## config.mk

```make
export PLATFORM = asap7
export DESIGN_NAME = alu_ctrl
export DESIGN_NICKNAME = d
export VERILOG_FILES = /design/src/rtl/alu_ctrl.sv
export SDC_FILE = /design/constraint.sdc
export NUM_CORES = 1
export LEC_CHECK = 0
export BUFFER_PORTS_ARGS = -buffer_cell BUFx4_ASAP7_75t_R
export CORE_MARGIN = 1.5
export CORE_UTILIZATION = 30
export CORNER = TC
export CTS_CLUSTER_DIAMETER = 8
export DETAILED_ROUTE_END_ITERATION = 10
export GPL_ROUTABILITY_DRIVEN = 0
export PLACE_DENSITY = 0.6
export SETUP_SLACK_MARGIN = 50.0
export SYNTH_ARGS = -nofsm -noshare
export SYNTH_HDL_FRONTEND = slang
export SYNTH_SLANG_ARGS = --single-unit
```

## constraint.sdc

```tcl
# times in ps, capacitances in fF
create_clock -name clk -period 861 [get_ports clk]
set_input_delay 43.05 -clock clk [delete_from_list [all_inputs] [get_ports clk]]
set_output_delay 43.05 -clock clk [all_outputs]
set_load 2 [all_outputs]
```

## src/rtl/alu_ctrl.sv

```systemverilog
// alu_ctrl: 3-cycle instruction sequencer driving an external ALU over an 8x32 register file.
// Optional status flags are built only when ALU_CTRL_FLAGS_EN is defined.
module alu_ctrl #(
  parameter int DATA_W = 32
) (
  input  logic              clk,
  input  logic              rst,
  input  logic              instr_valid,
  input  logic [15:0]       instr,
  output logic              instr_ready,
  output logic [2:0]        alu_control,
  output logic [DATA_W-1:0] alu_a,
  output logic [DATA_W-1:0] alu_b,
  input  logic [DATA_W-1:0] alu_dout,
  input  logic              alu_cout,
  output logic              done,
  output logic              err,
  input  logic [2:0]        dbg_sel,
  output logic [DATA_W-1:0] dbg_data,
  output logic              flag_c,
  output logic              flag_z
);

  typedef enum logic [1:0] {
    S_IDLE,
    S_EXEC,
    S_DONE
  } state_t;

  localparam logic [2:0] OP_LDI = 3'b110;
  localparam logic [2:0] OP_ILL = 3'b111;

  state_t            r_state;
  state_t            w_next;
  logic [2:0]        r_op;
  logic [2:0]        r_rd;
  logic [9:0]        r_imm;
  logic [DATA_W-1:0] r_a;
  logic [DATA_W-1:0] r_b;
  logic [DATA_W-1:0] r_rf [8];

  logic              w_accept;
  logic              w_wr;
  logic [DATA_W-1:0] w_ra;
  logic [DATA_W-1:0] w_rb;
  logic [DATA_W-1:0] w_wdata;

  always_ff @(posedge clk or posedge rst) begin
    if (rst) r_state <= S_IDLE;
    else     r_state <= w_next;
  end

  always_comb begin
    w_next = r_state;
    unique case (r_state)
      S_IDLE:  if (instr_valid) w_next = S_EXEC;
      S_EXEC:  w_next = S_DONE;
      S_DONE:  w_next = S_IDLE;
      default: w_next = S_IDLE;
    endcase
  end

  assign instr_ready = (r_state == S_IDLE) && !rst;
  assign w_accept    = instr_valid && instr_ready;

  // r0 is never written, but reads are gated so it is zero by construction
  assign w_ra = (instr[9:7] == 3'd0) ? '0 : r_rf[instr[9:7]];
  assign w_rb = (instr[6:4] == 3'd0) ? '0 : r_rf[instr[6:4]];

  always_ff @(posedge clk or posedge rst) begin
    if (rst) begin
      r_op  <= '0;
      r_rd  <= '0;
      r_imm <= '0;
      r_a   <= '0;
      r_b   <= '0;
    end else if (w_accept) begin
      r_op  <= instr[15:13];
      r_rd  <= instr[12:10];
      r_imm <= instr[9:0];
      r_a   <= w_ra;
      r_b   <= w_rb;
    end
  end

  assign w_wr = (r_state == S_EXEC) && (r_op != OP_ILL)
             && (r_rd != 3'd0);
  assign w_wdata = (r_op == OP_LDI)
                 ? {{(DATA_W-10){1'b0}}, r_imm}
                 : alu_dout;

  always_ff @(posedge clk or posedge rst) begin
    if (rst) begin
      for (int i = 0; i < 8; i++) r_rf[i] <= '0;
    end else if (w_wr) begin
      r_rf[r_rd] <= w_wdata;
    end
  end

  assign alu_control = r_op;
  assign alu_a       = r_a;
  assign alu_b       = r_b;
  assign done        = (r_state == S_DONE);
  assign err         = done && (r_op == OP_ILL);
  assign dbg_data    = (dbg_sel == 3'd0) ? '0 : r_rf[dbg_sel];

`ifdef ALU_CTRL_FLAGS_EN
  logic r_flag_c;
  logic r_flag_z;

  always_ff @(posedge clk or posedge rst) begin
    if (rst) begin
      r_flag_c <= 1'b0;
      r_flag_z <= 1'b0;
    end else if (r_state == S_EXEC) begin
      if (r_op == 3'b100 || r_op == 3'b101) r_flag_c <= alu_cout;
      if (r_op <= 3'b101) r_flag_z <= (alu_dout == '0);
    end
  end

  assign flag_c = r_flag_c;
  assign flag_z = r_flag_z;
`else
  logic w_unused_cout;
  assign w_unused_cout = alu_cout;
  assign flag_c = 1'b0;
  assign flag_z = 1'b0;
`endif

endmodule
```

# Word-level counts from Yosys, hierarchy flattened
# Index checks and enable logic that the tools add are counted.
classes:
  order_cmp: 5
  n_eq_ne: 6
  mux: 18
  n_bitwise: 4
  reduce_logical: 12
ops:
  columns: ["cell", "count"]
  rows:
  - ["32-bit two-way mux", 11]
  - ["32-bit binary-select mux with 3-bit select", 3]
  - ["256-bit bitwise mux", 1]
  - ["32-bit demux with 3-bit select", 1]
  - ["4-bit >= comparator, second input constant", 4]
  - ["3-bit NOT with 4-bit output", 4]
  - ["3-bit zero test", 3]
  - ["3-bit equality test, second input constant", 2]
  - ["1-bit logical AND", 6]
  - ["4-bit by 1-bit < comparator with 1-bit output, second input constant", 1]
  - ["2-bit case mux with 2 select lines", 1]
  - ["3-bit != test, second input constant", 1]
  - ["3-bit nonzero test", 1]
  - ["2-bit by 1-bit equality test with 1-bit output, second input constant", 1]
  - ["2-bit equality test, second input constant", 1]
  - ["2-bit zero test", 1]
  - ["2-bit two-way mux", 1]
  - ["2-bit != test, second input constant", 1]
  - ["1-bit zero test", 1]
totals:
  ff_bits: 338
  in_bits: 55
  output_inout_bits: 104
  wordCells: 59

# Logic depth before layout (Yosys ltp)
# Gate-level depths: netlist of the first run.
depth:
  depth_word: 6
  mapped_depth: 7
  depth_no_buf: 4

# Least setup slack after synthesis of the first run
# Ideal clock, no wire load.
synth_path:
  path_type: "input port to output port"
  from: "in rst"
  to: "out instr_ready"
  arrival_ps: 657.5
  required_ps: 818.0
  setup_slack_ps: 160.5
  path_stages: 4
  n_path_buf: 2
  path_cell_list: "INVx1 BUFx2 BUFx2 AND3x1"
synth_between:
  elab_chain_cells: 2
synth_rtl:
  columns: ["element", "line", "source"]
  rows:
  - ["start: declaration", "7", "input logic rst,"]
  - ["1-bit zero test (no line)", null, null]
  - ["1-bit logical AND", "63", "assign instr_ready = (r_state == S_IDLE) && !rst;"]
  - ["end: declaration", "10", "output logic instr_ready,"]
# No other way between the ends.

# Worst setup path after layout of the first run
layout_path:
  from: "reg r_op[0], in the netlist alu_control[0]"
  to: "reg r_rf[113] (netlist name)"
layout_between:
  elab_chain_cells: 3
  elab_cells_between_ends: 6
  cone_classes: "eq/ne: 2; mux: 2; reduce/logical: 2"
layout_rtl:
  columns: ["element", "line", "source"]
  rows:
  - ["start: declaration", "35", "logic [2:0] r_op;"]
  - ["start signal: assignment", "78", "r_op <= instr[15:13];"]
  - ["3-bit equality test or 3-bit != test (tied branches)", "88, 86", null]
  - ["32-bit two-way mux or 1-bit logical AND (tied branches)", "89, 86", null]
  - ["256-bit bitwise mux or 1-bit logical AND (tied branches)", "96, 87", null]
  - ["end signal: indexed assignment", "96", "r_rf[r_rd] <= w_wdata;"]
  - ["end: declaration", "40", "logic [DATA_W-1:0] r_rf [8];"]
# Parallel ways exist; a longest one is shown, timed or not.
# A chain may end at the register's enable or synchronous reset.

==> results.json, run 1 <==
{
  "initial_core_util": 0.304,
  "h-tree-depth": 2,
  "dp.final_hpwl_um": 5390,
  "grt_overflow_total": 0,
  "clockBufferDepth": 3,
  "min_period_over_period": 0.622,
  "drt_iter0_markers": 498,
  "ys_ff_latch": 306,
  "final_util": 0.347,
  "synth_largest_area_cell": "DFFASRHQNx1",
  "final.setup.tns_ps": 0,
  "vias": 24500,
  "max_slew_margin": -0.0321,
  "avgSynthCellArea_um2": 0.131,
  "avgRoutedWirePerCell_um": 3.20,
  "whs_ps": 3.76,
  "p_leak_uw": 0.237,
  "ant_nets": 0,
  "status": "complete, but fails checks",
  "finalWirelength_um": 9530,
  "routed.top_layer": "M5",
  "maxCapViolCount": 0,
  "synth_area_leaders": "DFFASRHQNx1 (39%), OA211x2 (11%), NAND2x1 (11%)",
  "yosys.area_share.adder": 0,
  "clock_skew_ps": 7.90,
  "hold_class": "in2reg",
  "p_per_area_nw_per_um2": 6830,
  "violations": "slew limit",
  "synth_xor_area_frac": 0,
  "m4WireLength_um": 1060,
  "critPathKind": "reg2reg",
  "grt_pass1_vias": 20500,
  "yosysMostFrequentCell": "NAND2x1",
  "cts_tree": "done",
  "rows": 116,
  "cts_setup_buffers": 0,
  "crit_path_start_kind": "flop",
  "ys_async_sr_fraction": 1.00,
  "ir_drop_mv": 1.83,
  "grt_pass1_wl_um": 13500,
  "core_um2": 991,
  "die_width_um": 34.7,
  "final_layout_size_suffix_gt1_frac": 0.364,
  "clock_latency_ps": 93,
  "cts_buffers": 34,
  "ys_warn_count": 1,
  "cts_root_buffer": "BUFx8",
  "synth_commonest_cells": "NAND2x1 (362), DFFASRHQNx1 (306), OA211x2 (274)",
  "tightest_slew_ps": 330,
  "ys_seq_area_frac": 0.386,
  "slew_violations": 29,
  "fin_crit_ps": 536,
  "die_area_um2": 1200,
  "max_freq_ghz": 1.87,
  "grtUsageTotal": 0.0925,
  "rsz0062_at_grt": "false",
  "drt_pass1_iterations": 4,
  "hold_viol": 0,
  "synthesis.area_um2": 301,
  "viasPerCell": 8.23,
  "synthCells": 2290,
  "crit_arrival_ps": 604,
  "route.m3.wl_um": 4760,
  "clk_pin_slew_worst_paths_ps": 12,
  "setup_violations": 0,
  "wl_m2_um": 3410,
  "cp-end-kind": "flop",
  "critPathRequiredTime_ps": 929,
  "synth_compound_gate_area_share": 0.328,
  "synth_comb_area_leader": "compound AO/OA/AOI/OAI gates",
  "syn2layout_area_growth_pct": 14.3,
  "synthFlopType": "DFFASRHQNx1",
  "place.port_buffers": 155,
  "stdcell_count": 2975,
  "numClockSinks": 306,
  "cp_max_fo": 67,
  "remaining_drc_errors": 0,
  "final_nets": 2715,
  "die_y_um": 34.7,
  "ios": 159,
  "antennaDiodeCount": 0,
  "netlist.area_leader.share": 0.386,
  "synth.distinct_cells": 28,
  "grt_max_degree": 113,
  "synthSimpleGateAreaFrac": 0.190,
  "dp.cells": 2859
}
logic make-up after synthesis:
group | Yosys count
compound gates | 849
other cells | 2
simple gates | 641
flops | 306
buf+inv | 492
critical path: stages, from the launching register on:
cell         delay (ps)
DFFASRHQNx1         110
OR3x1                46
AND4x1               21
BUFx6f               31
NAND2x1             172
BUFx3                65
AO21x2               28
sequential cells by signal, indices dropped and copies added, names as in the netlist:
name,flops
alu_a,32
alu_b,32
alu_control,3
r_imm,10
r_rd,3
r_rf,224
r_state,2
worst paths after layout:
kind                                start        endpoint  cells after the start  slack, ps
setup / recovery           alu_control[0]       r_rf[113]                      6        325
hold / removal                alu_dout[8]        r_rf[72]                      4          4
setup reg to reg           alu_control[0]       r_rf[113]                      6        325
hold reg to reg                 r_rf[205]       r_rf[205]                      2         70
max in group asynchronous             rst       r_rf[124]                      6        558
min in group asynchronous             rst  alu_control[1]                      4         13
metrics by stage:
step / setup slack (ps) / area (µm²) / power, µW
finish: 325 / 344 / 2350
global route: 319 / 344 / 2430
CTS: 346 / 344 / 2350
detailed placement: 354 / 325 / 1830
global placement: 355 / 325 / 1820
floorplan: 160 / 314 / 1630
per-layer routing:
layer,track usage,vias to the layer above
M5,0.0194,0
M6,0,0
M4,0.0247,195
M1,-,8360
M2,0.211,14200
M3,0.194,1768
M7,0,-
layout by cell type, fill, tap and decap left out, types with 49 or more instances in the layout:
cell type and count:
INVx1 270, AND2x2 49, AND3x1 76, OR3x1 90
BUFx2 58, OA211x2 274, DFFASRHQNx1 306, TIEHIx1 306
AO21x2 49, OA21x2 215, BUFx4 152, NAND2x1 362
OA31x2 62, AO21x1 148
where the power goes:
group	leakage [µW]	internal, µW	switching [µW]
combinational	0.163	521	466
sequential	0.0522	675	165
clock	0.0216	322	200
total	0.237	1520	831
cell type report:
class                           count  area (µm²)
Clock buffer                       48        13.0
Clock inverter                     12        1.82
Timing Repair Buffer              247        23.5
Sequential cell                   306         116
Multi-Input combinational cell   1490         156
Fill cell                        4875         647
Inverter                          273        12.0
Tie cell                          308        13.5
Tap cell                          291        8.49
repair_timing:
action,CTS,global route
hold endpoints to repair,106,0
gates resized for setup,0,0
endpoints found under the setup margin,0,0
hold buffers,56,0
Note: power is estimated with default switching activity, not from simulation.
==> run 2, diff against run 1 <==
- clock period: 861 -> 518 ps (I/O delays scaled with it)
==> run 2 against run 1 <==
The run still ends with slew limit unresolved. Sequential power increased by 67%. Combinational power increased by 68%. Hold slack improved by 2.9 ps. Total power increased by 66%. Register-to-register slack got worse by 200 ps. First-iteration DRC count increased by 11%. Critical endpoint is now dbg_data[5].
==> results.json, run 2 (synthesis gave the netlist of run 1 again) <==
{
  "holdPathEnd": "r_rf[54]",
  "final.setup.tns_ps": 0,
  "max_freq_ghz": 2.39,
  "cts_root_buffer": "BUFx8",
  "slew_violations": 14,
  "whs_path_depth": 4,
  "h-tree-depth": 2,
  "largest_reg_flops": 224,
  "violations": "slew limit",
  "grt_overflow_total": 0,
  "cp_cell_sequence": "BUFx5 > BUFx10 > OA211x2 > AO21x1 > OA21x2 > BUFx4",
  "cp_slowest_cell": "OA211x2",
  "critPathKind": "in2out",
  "fin_crit_ps": 418,
  "fin_area_um2": 350,
  "hold_viol": 0,
  "numClockSinks": 306,
  "final_nets": 2773,
  "grt_pass1_vias": 20500,
  "maxCapViolCount": 0,
  "hold_start": "alu_dout[22]",
  "cts_setup_buffers": 0,
  "max_slew_margin": -0.0291,
  "grtUsageTotal": 0.0914,
  "finalWirelength_um": 9450,
  "layout_common_cells": "NAND2x1 (362), DFFASRHQNx1 (306), TIEHIx1 (306)",
  "drt_iter0_markers": 551,
  "crit_path_start_kind": "primary input",
  "initial_core_util": 0.304,
  "ios": 159,
  "remaining_drc_errors": 0,
  "whs_ps": 6.64,
  "min_period_over_period": 0.807,
  "cpPeakStageDelay_ps": 88,
  "critPathRequiredTime_ps": 492,
  "grt_max_degree": 142,
  "ant_nets": 0,
  "dp.final_hpwl_um": 5470,
  "place.port_buffers": 155,
  "die_y_um": 34.7,
  "power_uw": 3890,
  "p_per_area_nw_per_um2": 11100,
  "rsz0062_at_grt": "false",
  "crit_arrival_ps": 392,
  "antennaDiodeCount": 0,
  "die_area_um2": 1200,
  "r2r_slack_ps": 124,
  "die_width_um": 34.7,
  "grt_pass1_wl_um": 13300,
  "vias": 24700,
  "cts_tree": "done",
  "rows": 116,
  "path_delay_family": "compound AO/OA/AOI/OAI gates",
  "r2r_start": "r_state[0]",
  "postPlaceCellArea_um2": 327,
  "ir_drop_mv": 3.42,
  "drt_pass1_iterations": 4,
  "cp-end-kind": "output port",
  "clk_pin_slew_worst_paths_ps": 14,
  "status": "complete, but fails checks",
  "clock_skew_ps": 7.90,
  "clock_latency_ps": 92,
  "rr_worst_depth": 4,
  "regMostFlops": "r_rf",
  "ctsResizeCount": 0,
  "final_common_cell": "NAND2x1",
  "final_layout_size_suffix_gt1_frac": 0.378,
  "clockBufferDepth": 3,
  "avgRoutedWirePerCell_um": 3.12,
  "cp_max_fo": 96,
  "core_um2": 991,
  "cts_buffers": 34,
  "timing.rr.end": "alu_b[20]",
  "cp.buffers_inverters": 3,
  "tightest_slew_ps": 329,
  "syn2layout_area_growth_pct": 16.2,
  "viasPerCell": 8.15,
  "setup_violations": 0,
  "p_leak_uw": 0.242,
  "hold_class": "in2reg"
}
-- run 2: routing by layer --
layer  global-route usage  routed length, µm  up-vias
M4                 0.0169               1020      195
M1                      -                  -     8477
M3                  0.191               4690     1758
M6                      0                  0        0
M2                  0.217               3460    14300
M7                      0                  0        -
M5                 0.0189                277        4
-- run 2: report_power, final --
group / leakage [µW] / switching (µW) / internal (µW)
logic: 0.169 / 781 / 879
clock network: 0.0205 / 357 / 481
registers: 0.0522 / 276 / 1120
total: 0.242 / 1410 / 2480
-- run 2: per-stage QoR --
step                      cells  utilization  setup slack [ps]
after global placement     2872        0.330               138
final                      3034        0.353              99.7
after global routing       3034        0.353               113
after detailed placement   2872        0.330               137
after CTS                  3034        0.353               134
after floorplan            2596            -              97.9
-- run 2: worst max-delay path by stage --
stage	slack, ps	startpoint	end	depth (start not counted)
2_1_floorplan	98	rst	instr_ready	4
3_3_place_gp	138	r_state[0]	alu_b[20]	4
3_5_place_dp	137	r_state[0]	alu_b[20]	4
4_1_cts	134	r_state[0]	alu_b[20]	4
5_1_grt	113	r_state[0]	alu_b[19]	4
6_report	100	dbg_sel[0]	dbg_data[5]	6
-- run 2: timing repair --
action,CTS,global route
hold buffers,101,0
endpoints found under the setup margin,0,0
hold endpoints to repair,253,0
-- run 2: cell type report --
type,instances,area [µm²]
fill,4913,642
inverter,273,12.0
tap,291,8.49
timing repair buffer,305,28.6
clock inverter,21,4.08
multi-input combinational,1490,156
tie,308,13.5
sequential,306,116
clock buffer,40,11.2
-- run 2: worst register-to-register path, stage delays in order (launching register included) --
cell and delay [ps]:
DFFASRHQNx1 80, AND3x1 95, AND2x4 92, OA31x2 80
AO22x1 24
==> run 3, diff against run 2 <==
- ABC_AREA: default -> 1
- PLACE_DENSITY: 0.6 -> 0.59
- clock period: 518 -> 400 ps (I/O delays scaled with it)
==> run 3 against run 2 <==
The flow now finishes without violations. Cell count grew 6.0%. Setup slack got worse by 34 ps. First-iteration DRC count shrank 42%. Register-to-register slack got worse by 58 ps. Non-clock buffer count decreased by 1. Sequential power rose by 43%. Sequential share of layout area is 1.9 points lower. Utilization down 0.18 points. Hold slack worse by 0.27 ps. Synthesized cell count is 7.3% higher.
==> results.json, run 3 <==
{
  "grt_overflow_total": 0,
  "critPathRequiredTime_ps": 468,
  "cts_buffers": 34,
  "m4WireLength_um": 985,
  "max_slew_margin": 0.111,
  "cp-end-kind": "flop",
  "min_period_over_period": 0.836,
  "h-tree-depth": 2,
  "slew_violations": 0,
  "rsz0062_at_grt": "false",
  "grt_pass1_vias": 21400,
  "synth.distinct_cells": 23,
  "max_freq_ghz": 2.99,
  "power_uw": 5430,
  "worst_slack_ps": 65.6,
  "rows": 120,
  "crit_arrival_ps": 402,
  "clock_latency_ps": 93,
  "netlist.area_leader.share": 0.364,
  "fin_crit_ps": 334,
  "final.setup.tns_ps": 0,
  "p_sw_frac": 0.425,
  "viasPerCell": 7.72,
  "synthesis.area_um2": 318,
  "ys_seq_area_frac": 0.364,
  "path_delay_family": "buffers and inverters",
  "cts_tree": "done",
  "cp_slowest_cell": "DFFASRHQNx1",
  "initial_core_util": 0.302,
  "die_y_um": 35.6,
  "regMostFlops": "r_rf",
  "pwr-share-seq": 0.369,
  "internal_power_uw": 3120,
  "status": "finished, final reports clean",
  "cpPeakStageDelay_ps": 76,
  "stdcell_count": 3215,
  "avgSynthCellArea_um2": 0.130,
  "cp_max_fo": 22,
  "clockBufferDepth": 3,
  "p_per_area_nw_per_um2": 14700,
  "remaining_drc_errors": 0,
  "cp_cell_sequence": "NAND3x2 > INVx6 > BUFx3 > NAND2x2 > NOR2x1 > BUFx3 > NAND2x1 > NAND2x1",
  "finalWirelength_um": 9730,
  "cp.buffers_inverters": 3,
  "critPathKind": "reg2reg",
  "core_um2": 1060,
  "yosysMostFrequentCell": "OAI21x1",
  "synthCells": 2457,
  "maxCapViolCount": 0,
  "cts_root_buffer": "BUFx8",
  "die_width_um": 35.6,
  "ys_warn_count": 1,
  "dp.cells": 3087,
  "clk_pin_slew_worst_paths_ps": 13,
  "ant_nets": 0,
  "synth_area_leaders": "DFFASRHQNx1 (36%), OAI21x1 (21%), AOI21x1 (10%)",
  "avgRoutedWirePerCell_um": 3.03,
  "multi_input_area_um2": 174,
  "tightest_slew_ps": 284,
  "p_leak_uw": 0.240,
  "synth_largest_area_cell": "DFFASRHQNx1",
  "clock_skew_ps": 8.41,
  "die_area_um2": 1270,
  "final_layout_size_suffix_gt1_frac": 0.162,
  "antennaDiodeCount": 0,
  "grtUsageTotal": 0.0908,
  "dp.final_hpwl_um": 6280,
  "synth_commonest_cells": "OAI21x1 (571), NAND2x1 (309), DFFASRHQNx1 (306)",
  "ir_drop_mv": 4.76,
  "wl_m2_um": 3600,
  "syn2layout_area_growth_pct": 16.3,
  "final_common_cell": "OAI21x1",
  "drt_pass1_iterations": 4,
  "final_util": 0.351,
  "ys_async_sr_fraction": 1.00,
  "synthFlopType": "DFFASRHQNx1",
  "place.port_buffers": 155,
  "layout_common_cells": "OAI21x1 (571), NAND2x1 (309), DFFASRHQNx1 (306), TIEHIx1 (306), AOI21x1 (285)",
  "ys_ff_latch": 306,
  "final_nets": 2947,
  "ios": 159,
  "largest_reg_flops": 224,
  "drt_iter0_markers": 322,
  "regArea_um2": 116,
  "p_switching_uw": 2310,
  "route.m3.wl_um": 4910,
  "grt_pass1_wl_um": 14100,
  "hold_class": "in2reg",
  "dp_slack_ps": 45.6,
  "hold_viol": 0,
  "power_frac_clock": 0.203,
  "grt_max_degree": 128,
  "crit_path_start_kind": "flop",
  "vias": 24800,
  "combinationalPowerShare": 0.428,
  "setup_violations": 0,
  "numClockSinks": 306,
  "fillCellCount": 5283
}
run 3: final cells by class:
type / count / area share
Inverter: 281 / 0.0349
Tie cell: 308 / 0.0364
Tap cell: 301 / 0.0237
Sequential cell: 306 / 0.313
Timing Repair Buffer: 304 / 0.0817
Clock buffer: 44 / 0.0332
Multi-Input combinational cell: 1657 / 0.470
Clock inverter: 14 / 0.00681
run 3: tightest hold or removal path: stages:
cell and delay, ps:
BUFx5 35, NOR2x1 22, OAI21x1 11, AOI21x1 11
NAND2x1 8
run 3: final timing paths:
kind / startpoint / depth (start not counted) / slack, ps / to
setup / recovery: r_state[0] / 8 / 66 / alu_b[25]
hold / removal: instr[4] / 5 / 6 / alu_b[17]
setup reg to reg: r_state[0] / 8 / 66 / alu_b[25]
hold reg to reg: r_imm[5] / 1 / 58 / r_imm[5]
max in group asynchronous: rst / 6 / 282 / r_rd[1]
min in group asynchronous: rst / 5 / 13 / r_rf[179]
run 3: per-stage QoR:
step	cell area [µm²]	hold WS (ps)
after floorplan	332	30.7
after global placement	350	43.7
after detailed placement	350	43.5
after CTS	370	0.843
after global routing	370	3.68
final	370	6.37
run 3: cells by family after synthesis:
| family | Yosys count | synth area share |
|---|---|---|
| compound gates | 1167 | 0.409 |
| buf+inv | 492 | 0.0890 |
| flops | 306 | 0.364 |
| other cells | 2 | 0.000275 |
| simple gates | 490 | 0.138 |
run 3: power by group through the flow:
stage,Combinational (µW),Clock [µW],Sequential [µW]
global route,2470,1140,2030
detailed placement,2310,0,2020
finish,2320,1100,2000
global placement,2300,0,2010
floorplan,1900,0,1950
CTS,2340,1110,2000
run 3: timing repair:
action | in CTS | in global routing
endpoints found under the hold margin | 269 | 0
endpoints found under the setup margin | 1 | 0
resized for setup | 4 | 0
setup buffers | 3 | 0
hold buffers | 66 | 0
run 3: routing by layer:
| layer | part of all wire | up-vias | global-route usage |
|---|---|---|---|
| M4 | 0.10 | 184 | 0.0198 |
| M1 | - | 8682 | - |
| M6 | 0 | 0 | 0 |
| M7 | 0 | - | 0 |
| M3 | 0.50 | 1540 | 0.191 |
| M2 | 0.37 | 14400 | 0.214 |
| M5 | 0.023 | 0 | 0.0142 |
